<file path="config.mk">
export PLATFORM = ihp-sg13g2
export DESIGN_NAME = icache_refill_ctrl
export DESIGN_NICKNAME = d
export VERILOG_FILES = /design/src/rtl/icache_pkg.sv /design/src/rtl/icache_refill_ctrl_sat_counter.sv /design/src/rtl/icache_refill_ctrl.sv
export SDC_FILE = /design/constraint.sdc
export NUM_CORES = 1
export LEC_CHECK = 0
export BUFFER_PORTS_ARGS = -buffer_cell sg13g2_buf_2
export CORE_MARGIN = 25
export CORE_UTILIZATION = 30
export DETAILED_ROUTE_END_ITERATION = 12
export GPL_ROUTABILITY_DRIVEN = 0
export MAX_ROUTING_LAYER = Metal4
export PLACE_DENSITY_LB_ADDON = 0.3
export SLEW_MARGIN = 15
export SYNTH_ARGS = -nofsm -noshare
export SYNTH_HDL_FRONTEND = slang
export SYNTH_SLANG_ARGS = --single-unit
</file>
<file path="constraint.sdc">
create_clock -name CLK -period 1.25 [get_ports CLK]
set_input_delay 0.125 -clock CLK [delete_from_list [all_inputs] [get_ports CLK]]
set_output_delay 0.125 -clock CLK [all_outputs]
set_load 0.005 [all_outputs]
</file>
<file path="src/rtl/icache_pkg.sv">
// Shared constants for the instruction-cache refill path.
// Holds FSM state codes, word offset and default widths.
package icache_pkg;

   localparam int DEF_ADDR_W = 32;
   localparam int DEF_DATA_W = 32;
   localparam int DEF_LAT_W  = 8;
   localparam int DEF_CNT_W  = 20;
   localparam int WORD_OFS   = 2;

   typedef logic [1:0] state_t;

   localparam state_t IDLE = 2'd0;
   localparam state_t REQ  = 2'd1;
   localparam state_t WAIT = 2'd2;
   localparam state_t FILL = 2'd3;

endpackage

</file>
<file path="src/rtl/icache_refill_ctrl_sat_counter.sv">
// Saturating up-counter with synchronous clear.
// Exposes only the saturated increment of the held count.
module sat_counter #(
   parameter int W = 8
) (
   input  logic         CLK,
   input  logic         RESET,
   input  logic         Clr,
   input  logic         Inc,
   output logic [W-1:0] Count_Next
);

   logic [W-1:0] count;

   assign Count_Next = (&count) ? count : count + W'(1);

   always_ff @(posedge CLK) begin
      if (RESET || Clr)
         count <= '0;
      else if (Inc)
         count <= Count_Next;
   end

endmodule

</file>
<file path="src/rtl/icache_refill_ctrl.sv">
// I-cache miss refill controller: one word per miss from main memory.
// Optional perf counters built when REFILL_PERF_CNT_EN is defined.
module icache_refill_ctrl
   import icache_pkg::*;
#(
   parameter int ADDR_W = DEF_ADDR_W,
   parameter int DATA_W = DEF_DATA_W,
   parameter int LAT_W  = DEF_LAT_W,
   parameter int CNT_W  = DEF_CNT_W
) (
   input  logic              CLK,
   input  logic              RESET,
   input  logic              Miss_Req,
   input  logic [ADDR_W-1:0] Miss_Addr,
   output logic              Access_MM,
   output logic [DATA_W-1:0] Data_MM,
   output logic              MM_Valid,
   output logic [ADDR_W-1:0] Fill_Addr,
   output logic              Stall,
   output logic              Mem_Rd_En,
   output logic [ADDR_W-1:0] Mem_Addr,
   input  logic [DATA_W-1:0] Mem_Rd_Data,
   input  logic              Mem_Ready,
   output logic [LAT_W-1:0]  Last_Latency,
   output logic [CNT_W-1:0]  CNT_REFILL,
   output logic [CNT_W-1:0]  CNT_STALL
);

   localparam logic [ADDR_W-1:0] ALIGN_MASK =
      ~ADDR_W'((1 << WORD_OFS) - 1);

   state_t           state;
   state_t           state_nxt;
   logic             miss_take;
   logic             mem_take;
   logic [LAT_W-1:0] lat_next;

   assign miss_take = (state == IDLE) && Miss_Req;
   assign mem_take  = (state == WAIT) && Mem_Ready;
   assign Stall     = Miss_Req || (state != IDLE);
   assign Mem_Addr  = Fill_Addr;

   always_comb begin
      state_nxt = state;
      case (state)
         IDLE:    if (Miss_Req) state_nxt = REQ;
         REQ:     state_nxt = WAIT;
         WAIT:    if (Mem_Ready) state_nxt = FILL;
         FILL:    state_nxt = IDLE;
         default: state_nxt = IDLE;
      endcase
   end

   sat_counter #(.W(LAT_W)) u_lat (
      .CLK        (CLK),
      .RESET      (RESET),
      .Clr        (miss_take),
      .Inc        (state == WAIT),
      .Count_Next (lat_next)
   );

   // Strobes are flopped from the next state so they line up with it.
   always_ff @(posedge CLK) begin
      if (RESET) begin
         state        <= IDLE;
         Access_MM    <= 1'b0;
         MM_Valid     <= 1'b0;
         Mem_Rd_En    <= 1'b0;
         Data_MM      <= '0;
         Fill_Addr    <= '0;
         Last_Latency <= '0;
      end else begin
         state     <= state_nxt;
         Access_MM <= (state_nxt != IDLE);
         MM_Valid  <= (state_nxt == FILL);
         Mem_Rd_En <= (state_nxt == REQ);
         if (miss_take)
            Fill_Addr <= Miss_Addr & ALIGN_MASK;
         if (mem_take) begin
            Data_MM      <= Mem_Rd_Data;
            Last_Latency <= lat_next;
         end
      end
   end

`ifdef REFILL_PERF_CNT_EN
   logic [CNT_W-1:0] cnt_refill;
   logic [CNT_W-1:0] cnt_stall;

   always_ff @(posedge CLK) begin
      if (RESET) begin
         cnt_refill <= '0;
         cnt_stall  <= '0;
      end else begin
         if (state == FILL)
            cnt_refill <= cnt_refill + CNT_W'(1);
         if (Stall)
            cnt_stall <= cnt_stall + CNT_W'(1);
      end
   end

   assign CNT_REFILL = cnt_refill;
   assign CNT_STALL  = cnt_stall;
`else
   assign CNT_REFILL = '0;
   assign CNT_STALL  = '0;
`endif

endmodule

</file>
## After elaboration in Yosys (flattened, before gate mapping)

Cells that the tools add are included.

| cells by class | value |
|---|---|
| reduce and logical (&&, ||, !) cells | 8 |
| muxes and demuxes | 4 |
| equal/unequal tests | 5 |
| add/subtract/negate cells | 1 |

Operator list:

| cell | count |
|---|---|
| adder 8 x 1 -> 8 bit (second input constant) | 1 |
| two-way mux 8 bit | 1 |
| one-hot mux 2 bit (4 select lines) | 1 |
| AND reduction 8 bit | 1 |
| equality test 2 bit (second input constant) | 3 |
| equality test 2 x 1 -> 1 bit (second input constant) | 2 |
| two-way mux 2 bit | 2 |
| nonzero test 2 bit | 2 |
| logical AND 1 bit | 2 |
| zero test 2 bit | 1 |
| logical OR 1 bit | 2 |

| storage, ports and cells | value |
|---|---|
| output and inout bits | 148 |
| word-level logic and storage cells | 26 |
| register bits | 83 |
| input port bits | 68 |

## Depth between registers and ports, before layout

Gate-level depths: netlist (run 1).

| logic depth | value |
|---|---|
| depth after elaboration | 3 |
| depth in mapped cells | 6 |
| depth with buffers taken out | 4 |

## By module

Synthesis (run 1) repeated with hierarchy kept, for this count alone.

| second synthesis, totals | value |
|---|---|
| cell total of the unflattened synthesis | 428 |
| area total of the unflattened synthesis | 7,939.8 um^2 |

Modules (own cells, without submodules):

| module | times used | cells an instance | area each (um^2) | seq. area each (um^2) |
|---|---|---|---|---|
| icache_refill_ctrl | 1 | 356 | 6,920.1 | 3,674.2 |
| sat_counter | 1 | 72 | 1,019.7 | 391.9 |

## Worst setup path before layout (run 1)

No wires, ideal clock.

| timing path | value |
|---|---|
| path type | reg2reg |
| from | register state[1] |
| to | register Data_MM[25] |
| setup time | 0.126 ns |
| buffers on the path | 2 |
| setup slack | 0.314 ns |
| stages on the path, launching flop included | 7 |
| period minus slack after synthesis | 0.936 ns |
| required time | 1.124 ns |
| arrival | 0.810 ns |
| cells stage by stage | dfrbpq_1 > nor2b_2 > and2_1 > buf_8 > buf_8 > nand2_1 > a21oi_1 |

| between the ends | value |
|---|---|
| cells in the longest elaborated chain, start to end | 2 |

Ends and longest elaborated chain:

| what | RTL line | RTL |
|---|---|---|
| start, declared | icache_refill_ctrl.sv:32 | `state_t state;` |
| start signal, assigned | icache_refill_ctrl.sv:73 | `state <= state_nxt;` |
| equality test 2 bit | icache_refill_ctrl.sv:39 | `assign mem_take = (state == WAIT) && Mem_Ready;` |
| logical AND 1 bit | icache_refill_ctrl.sv:39 |  |
| end signal, assigned | icache_refill_ctrl.sv:80 | `Data_MM <= Mem_Rd_Data;` |
| end, declared | icache_refill_ctrl.sv:16 | `output logic [DATA_W-1:0] Data_MM,` |

No other way between the ends.
A chain may end at the register's enable or synchronous reset.

## Worst setup path in the final report (run 1)

| timing path | value |
|---|---|
| from | register state[1] |
| to | register Data_MM[29] |

The elaborated chain is that of the path after synthesis.

==> results.toml, run 1 <==
[die]
core_area_sq_um = 23400
ios = 216
n_tap_cell = 0
initial_utilization_pct = 30.9
die_x_um = 205
rows = 40
die_area_sq_um = 42100
die-height_um = 205

[synth]
syn_area_sq_um = 7220
synthSimpleGateAreaFrac_pct = 16.2
ys_types = 29
synth_common_cells = "nand2_1 (103), buf_1 (84), dfrbpq_1 (83), a21oi_1 (47), inv_1 (40)"
muxShareOfSynthArea_pct = 0.251
ys_ff_latch = 83
synth_top_cell_by_area = "dfrbpq_1"
yosysWarnings = 1
synth_xor_xnor_area_share_pct = 0
yosysTopAreaCellShare_pct = 56.3
syn_area_per_cell_sq_um = 15.5
synthCells = 466
synth-compound-area-share_pct = 12.3
synth.most_common_cell = "nand2_1"
synth_area_leaders = "dfrbpq_1 (56%), nand2_1 (10%), buf_1 (8.4%), a21oi_1 (5.9%), o21ai_1 (4.9%)"
synth-main-ff-cell = "dfrbpq_1"
synth_comb_area_leader = "simple AND/OR/NAND/NOR gates"
ys_seq_area_share_pct = 56.3

[critical_path]
cp-start-kind = "register"
critPathCaptureType = "register"
crit_path_start = "state[1]"
cp.arrival_ns = 1.27
cp.required_ns = 1.42
cp_slowest_stage_delay_ns = 0.23
crit_slowest_cell = "dfrbpq_1"
critical_path_class = "reg2reg"
path_max_fanout = 7
path_cells = "nor2b_2 > and2_1 > buf_2 > buf_1 > nand2_1 > a21oi_1"
r2r-start = "state[1]"

[routing]
routed-via-count = 3605
ant_nets = 0
wl_metal3_mm = 8.95
drc = 0
wl_metal2_mm = 9.91
viasPerCell = 4.58
drt_iter0_drc = 191
first_pass_iters = 4
wl_mm = 19.2
routedWlPerCell_um = 24.4
metal4_length_um = 340

[global_route]
antenna_found_initial = 0
grt_usage_pct = 8.51
grt_pass1_wl_mm = 28.6
grt_max_degree = 17
grt_pass1_vias = 3930
overflow = 0

[timing]
max_freq_mhz = 903
clock_skew_ns = 0.00346
finalHoldViolCount = 0
fin_setup_tns_ns = 0
slew_violations = 0
layout_min_cycle_time_ns = 1.11
worst_slew_pin_slew_ns = 0.262
setup_viol_count_final = 0
min_period_over_period_pct = 88.6
drv_fanout = 1
relSlewSlack_pct = 89.6
rsz0062_at_grt = "false"

[place]
io_buffer_count = 169
dp_cells = 704
dpl.hpwl_mm = 15.3

[clocking]
cts.sinks = 83
cts_buffers = 17
clk_latency_ns = 0.29
cts_tree = "done"
cts_hold_buffers = 52
clkSlewWorstSetupHoldPaths_ns = 0.03
cts-htree-levels = 4
cts_resized = 0
clock_path_buffers = 2
cts_setup_buffers = 0
root_buffer = "buf_8"

[final_layout]
final_net_count = 844
syn2layout_area_growth_pct = 50.6
final_util_pct = 46.5
drive_gt1_share_pct = 25.2
stdcell_count = 787
n_antenna_cell = 0

[run_status]
failed_checks = "max-fanout violations"
run_status = "finished, violations left"

[job]
cap_violations = 0

[pwr]
ir_drop_mv = 10.4
leakagePower_nw = 849
powerDensity_nw_per_um2 = 665

[hold_path]
hp-class = "in2reg"
worstHoldStart = "Miss_Addr[2]"
## cell usage in the layout, fill, tap and decap left out
master | synthesis | layout
a21oi_1 | 47 | 47
a221oi_1 | 6 | 6
a22oi_1 | 2 | 2
and2_1 | 5 | 5
and3_1 | 2 | 2
and4_1 | 3 | 3
buf_1 | 84 | 34
buf_16 | 0 | 16
buf_2 | 8 | 175
buf_4 | 1 | 1
buf_8 | 6 | 3
dfrbpq_1 | 83 | 83
dlygate4sd3_1 | 0 | 53
inv_1 | 40 | 53
mux2_1 | 1 | 1
nand2_1 | 103 | 103
nand2_2 | 1 | 1
nand2b_1 | 5 | 5
nand3_1 | 2 | 2
nand3b_1 | 1 | 1
nand4_1 | 3 | 3
nor2_1 | 10 | 10
nor2_2 | 1 | 1
nor2b_1 | 1 | 1
nor2b_2 | 1 | 1
nor3_1 | 5 | 5
nor4_1 | 2 | 2
o21ai_1 | 39 | 39
or2_1 | 2 | 2
tiehi | 1 | 83
tielo | 1 | 44
## area by class of cell
type / count / area, sq um
clock inverter: 13 / 70.8
multi-input combinational: 242 / 2080
sequential: 83 / 4070
timing repair buffer: 265 / 2760
inverter: 40 / 218
fill: 1415 / 12500
clock buffer: 17 / 749
tie: 127 / 922
## power breakdown
| part | internal [mW] | total [mW] | switching [mW] |
|---|---|---|---|
| Sequential | 3.76 | 3.81 | 0.0529 |
| Clock | 1.94 | 2.82 | 0.878 |
| Combinational | 0.310 | 0.597 | 0.286 |
| Total | 6.01 | 7.23 | 1.22 |
## flip-flops by register name, summed over array words and instances, names as in the netlist
| register | flops |
|---|---|
| Mem_Rd_En | 1 |
| MM_Valid | 1 |
| Fill_Addr | 30 |
| Last_Latency | 8 |
| state | 2 |
| Data_MM | 32 |
| u_lat.count | 8 |
| Access_MM | 1 |
## through the flow
step	area (sq um)	setup slack [ns]	hold slack (ns)	total power [mW]
floorplan	8120	0.314	0.211	4.09
global placement	9180	0.164	0.282	4.32
detailed placement	9180	0.137	0.289	4.33
CTS	10900	0.133	0.00000308	7.30
global route	10900	0.0214	0.00150	7.51
finish	10900	0.142	0.0141	7.23
## worst paths after layout
check | end | cells past startpoint | slack, ns
min reg2reg | Data_MM[16] | 2 | 0.30
max | Data_MM[29] | 6 | 0.14
min | Fill_Addr[2] | 3 | 0.01
max reg2reg | Data_MM[29] | 6 | 0.14
## critical path, delay by kind of cell (launching register included)
family / cells / cell delay [ns]
AO/OA/AOI/OAI: 1 / 0.08
AND/OR/NAND/NOR: 3 / 0.40
buffers and inverters: 2 / 0.28
flip-flops: 1 / 0.23
## cell families (layout without fill, tap and decap cells)
group           after synthesis  after routing
compound gates               94             94
other cells                   2            127
mux                           1              1
simple gates                147            147
buf+inv                     139            335
flops                        83             83
## layer usage
layer	track usage, %	share of wire [%]
Metal2	14.8	52
Metal3	10.2	47
Metal4	0.136	1.8
Metal5	-	0
Note: power is estimated with default switching activity, not from simulation.
==> run 2: changes to the inputs <==
Settings changed: MAX_ROUTING_LAYER Metal4 to not set.
==> run 2 against run 1 <==
Effect of this change: the run still ends with max-fanout violations unresolved; hold slack about the same; critical path depth unchanged; largest power group unchanged; non-clock buffer count unchanged; via count about the same; critical endpoint is now Data_MM[3]; total power about the same; final cell count unchanged; die area unchanged.
==> results.toml, run 2 (synthesis gave the netlist of run 1 again) <==
[timing]
finalHoldViolCount = 0
min_period_over_period_pct = 88.7
layout_min_cycle_time_ns = 1.11
clock_skew_ns = 0.00382
fin_setup_tns_ns = 0
worst_slew_pin_slew_ns = 0.239
rsz0062_at_grt = "false"
slew_violations = 0
relSlewSlack_pct = 90.5
drv_fanout = 1
max_freq_mhz = 902
setup_viol_count_final = 0

[place]
dp_cells = 704
io_buffer_count = 169
dpl.hpwl_mm = 15.3

[routing]
first_pass_iters = 4
drt_iter0_drc = 199
ant_nets = 0
drc = 0
routed-via-count = 3603
routedWlPerCell_um = 24.3
wl_mm = 19.2
viasPerCell = 4.58

[final_layout]
final_net_count = 844
syn2layout_area_growth_pct = 50.6
reg.largest.list = "Data_MM x32, Fill_Addr x30"
top_register = "Data_MM"
final_common_cell = "buf_2"
mostFrequentLayoutCells = "buf_2 (175), nand2_1 (103), dfrbpq_1 (83), tiehi (83)"
drive_gt1_share_pct = 25.2
fill_cells = 1415
n_antenna_cell = 0
stdcell_count = 787
largest_reg_flops = 32

[run_status]
run_status = "finished, violations left"
failed_checks = "max-fanout violations"

[critical_path]
cp_num_buf_inv = 2
cp-start-kind = "register"
critPathCaptureType = "register"
cp.required_ns = 1.42
critical_path_class = "reg2reg"
regToRegSetupSlack_ns = 0.14
cp.arrival_ns = 1.28
crit_slowest_cell = "dfrbpq_1"
cp_slowest_stage_delay_ns = 0.23
critPathTopFamily = "simple AND/OR/NAND/NOR gates"
path_max_fanout = 7
path_cells = "nor2b_2 > and2_1 > buf_2 > buf_1 > nand2_1 > a21oi_1"

[pwr]
power_mw = 7.23
powerDensity_nw_per_um2 = 665
leakagePower_nw = 849
ir_drop_mv = 10.4

[global_route]
grtUsagemetal4_pct = 0.126
grt_usage_pct = 6.14
grtUsagemetal2_pct = 14.6
antenna_found_initial = 0
overflow = 0
grt_util_metal3_pct = 10.3
grt_pass1_wl_mm = 28.6
grt_busiest_layer = "Metal2"
grt_pass1_vias = 3898
grt_max_degree = 17

[die]
n_tap_cell = 0
initial_utilization_pct = 30.9
die-height_um = 205
core_area_sq_um = 23400
rows = 40
die_x_um = 205
die_area_sq_um = 42100
ios = 216

[clocking]
cts-htree-levels = 4
cts_setup_buffers = 0
cts.sinks = 83
cts_tree = "done"
clkSlewWorstSetupHoldPaths_ns = 0.03
root_buffer = "buf_8"
clk_latency_ns = 0.29
cts_buffers = 17
clock_path_buffers = 2
cts_resized = 0

[job]
cap_violations = 0

[hold_path]
hp-class = "in2reg"
-- run 2: power breakdown --
group          total [mW]  switching (mW)  internal (mW)
registers            3.81          0.0526           3.76
logic               0.597           0.286          0.310
clock network        2.82           0.876           1.94
-- run 2: repair_timing --
| action | CTS | global route |
|---|---|---|
| setup endpoints to repair | 0 | 0 |
| hold endpoints to repair | 52 | 1 |
| hold buffers | 52 | 1 |
-- run 2: layout make-up --
type | count | area, sq um | area share, %
Inverter | 40 | 218 | 2.00
Timing Repair Buffer | 265 | 2760 | 25.4
Clock inverter | 13 | 70.8 | 0.651
Sequential cell | 83 | 4070 | 37.4
Tie cell | 127 | 922 | 8.48
Clock buffer | 17 | 749 | 6.90
Multi-Input combinational cell | 242 | 2080 | 19.1
-- run 2: metal layers --
metal   part of all wire [%]  routed length [um]
Metal5                     0                   0
Metal4                   1.7                 328
Metal3                    47                8920
Metal2                    52                9910
-- run 2: path summary, 6_finish.rpt --
check,cells past startpoint,from,to
max,6,state[1],Data_MM[3]
min,3,Miss_Addr[2],Fill_Addr[2]
max reg2reg,6,state[1],Data_MM[3]
min reg2reg,2,Fill_Addr[18],Fill_Addr[18]
-- run 2: stage by stage --
step / worst slack (ns) / hold WS, ns / utilization [%] / cell area [sq um]
finish: 0.142 / 0.0145 / 46.5 / 10900
global route: 0.0232 / 0.00217 / 46.5 / 10900
CTS: 0.133 / 0.00000308 / 46.4 / 10900
detailed placement: 0.137 / 0.289 / 39.3 / 9180
global placement: 0.164 / 0.282 / 39.3 / 9180
floorplan: 0.314 / 0.211 / - / 8120
-- run 2: tightest hold or removal path, stage by stage --
cell and delay, ns:
buf_2 0.06, inv_1 0.03, o21ai_1 0.06
==> run 3: changes to the inputs <==
Settings changed: CORE_UTILIZATION 30 to 48.
==> run 3 against run 2 <==
Effect of this change: the run still ends with max-fanout violations unresolved; combinational power increased by 2%; hold slack got worse by 0.0076 ns; total power decreased by 15%; via count increased by 6.8%; critical path type unchanged.
==> results.toml, run 3 (synthesis gave the netlist of run 1 again) <==
[run_status]
run_status = "finished, violations left"
failed_checks = "max-fanout violations"

[global_route]
grt_max_degree = 17
grt_pass1_wl_mm = 28.1
overflow = 0
antenna_found_initial = 0
grt_pass1_vias = 3763
grt_usage_pct = 8.79

[routing]
drt_iter0_drc = 351
first_pass_iters = 5
routed-via-count = 3847
viasPerCell = 4.86
drc = 0
ant_nets = 0
wl_mm = 19.5
routedWlPerCell_um = 24.7

[die]
rows = 32
n_tap_cell = 0
initial_utilization_pct = 48.9
die-height_um = 173
die_x_um = 173
core_area_sq_um = 14700
ios = 216
die_area_sq_um = 29800

[final_layout]
syn2layout_area_growth_pct = 46.7
register_area_sq_um = 4070
drive_gt1_share_pct = 24.4
final_net_count = 848
fill_cells = 681
mostFrequentLayoutCells = "buf_2 (173), nand2_1 (103), dfrbpq_1 (83), tiehi (83), dlygate4sd3_1 (63)"
largest_reg_flops = 32
n_antenna_cell = 0
stdcell_count = 791
multi_input_area_sq_um = 2080
top_register = "Data_MM"
reg.largest.list = "Data_MM x32, Fill_Addr x30"
final_common_cell = "buf_2"

[timing]
relSlewSlack_pct = 88.7
layout_min_cycle_time_ns = 1.13
fin_setup_tns_ns = 0
clock_skew_ns = 0.00554
slew_violations = 0
max_freq_mhz = 884
setup_viol_count_final = 0
min_period_over_period_pct = 90.5
finalHoldViolCount = 0
worst_slew_pin_slew_ns = 0.283
drv_fanout = 1
rsz0062_at_grt = "false"

[clocking]
cts_setup_buffers = 0
cts_tree = "done"
cts.sinks = 83
cts_buffers = 17
clkSlewWorstSetupHoldPaths_ns = 0.04
cts_hold_buffers = 63
cts_resized = 0
clk_latency_ns = 0.33
cts-htree-levels = 4
root_buffer = "buf_4"
clock_path_buffers = 2

[pwr]
ir_drop_mv = 15.1
powerDensity_nw_per_um2 = 579
leakagePower_nw = 335

[critical_path]
path_cells = "nor2b_2 > and2_1 > buf_1 > buf_2 > nand2_1 > a21oi_1"
critPathTopFamily = "simple AND/OR/NAND/NOR gates"
cp_num_buf_inv = 2
path_max_fanout = 8
crit_slowest_cell = "dfrbpq_1"
cp.required_ns = 1.46
cp.arrival_ns = 1.34
cp_slowest_stage_delay_ns = 0.24
critical_path_class = "reg2reg"
cp-start-kind = "register"
critPathCaptureType = "register"

[hold_path]
hp-class = "in2reg"

[place]
dp_cells = 698
dpl.hpwl_mm = 14.6
io_buffer_count = 169

[job]
cap_violations = 0
[run 3: cell types whose count changed in the layout (fill, tap and decap cells not counted)]
cell,previous run,this run
buf_16,16,0
buf_2,175,173
dlygate4sd3_1,53,63
buf_1,34,33
buf_8,3,16
[run 3: metal layers]
layer / vias to the layer above / global-route usage, % / routed length (um)
Metal2: 1719 / 24.5 / 11000
Metal4: 2 / 0.230 / 814
Metal5: - / 0 / 7
Metal1: 2000 / - / -
Metal3: 126 / 12.0 / 7720
[run 3: layout make-up]
cell class,count,area share (%)
flip-flops and latches,83,38.4
repair buffers,269,26.8
multi-input cells,242,19.6
tie cells,127,8.71
clock buffers,17,3.70
inverters,40,2.06
clock inverters,13,0.668
[run 3: path summary, 6_finish.rpt]
check / to / startpoint / slack (ns) / cells past startpoint
setup / recovery: Data_MM[7] / state[1] / 0.12 / 6
hold / removal: MM_Valid / Mem_Ready / 0.007 / 3
setup reg to reg: Data_MM[7] / state[1] / 0.12 / 6
hold reg to reg: Last_Latency[5] / Last_Latency[5] / 0.30 / 2
[run 3: power by group]
| group | switching [mW] | total, mW | internal (mW) |
|---|---|---|---|
| sequential | 0.0551 | 3.81 | 3.75 |
| combinational | 0.294 | 0.611 | 0.316 |
| clock | 0.713 | 1.71 | 0.995 |
| total | 1.06 | 6.12 | 5.06 |
[run 3: worst register-to-register path: stages (launching register included)]
cell and delay, ns:
dfrbpq_1 0.24, nor2b_2 0.16, and2_1 0.12, buf_1 0.16
buf_2 0.17, nand2_1 0.08, a21oi_1 0.07
[run 3: metrics by stage]
stage	setup WS (ns)	util, %	hold slack, ns	instance area [sq um]	power (mW)
finish	0.119	71.8	0.00690	10600	6.12
global route	0.0127	71.8	0.00372	10600	6.34
CTS	0.118	71.8	0.00864	10600	6.14
detailed placement	0.120	61.7	0.290	9090	4.31
global placement	0.177	61.7	0.282	9090	4.29
floorplan	0.314	-	0.211	8120	4.09
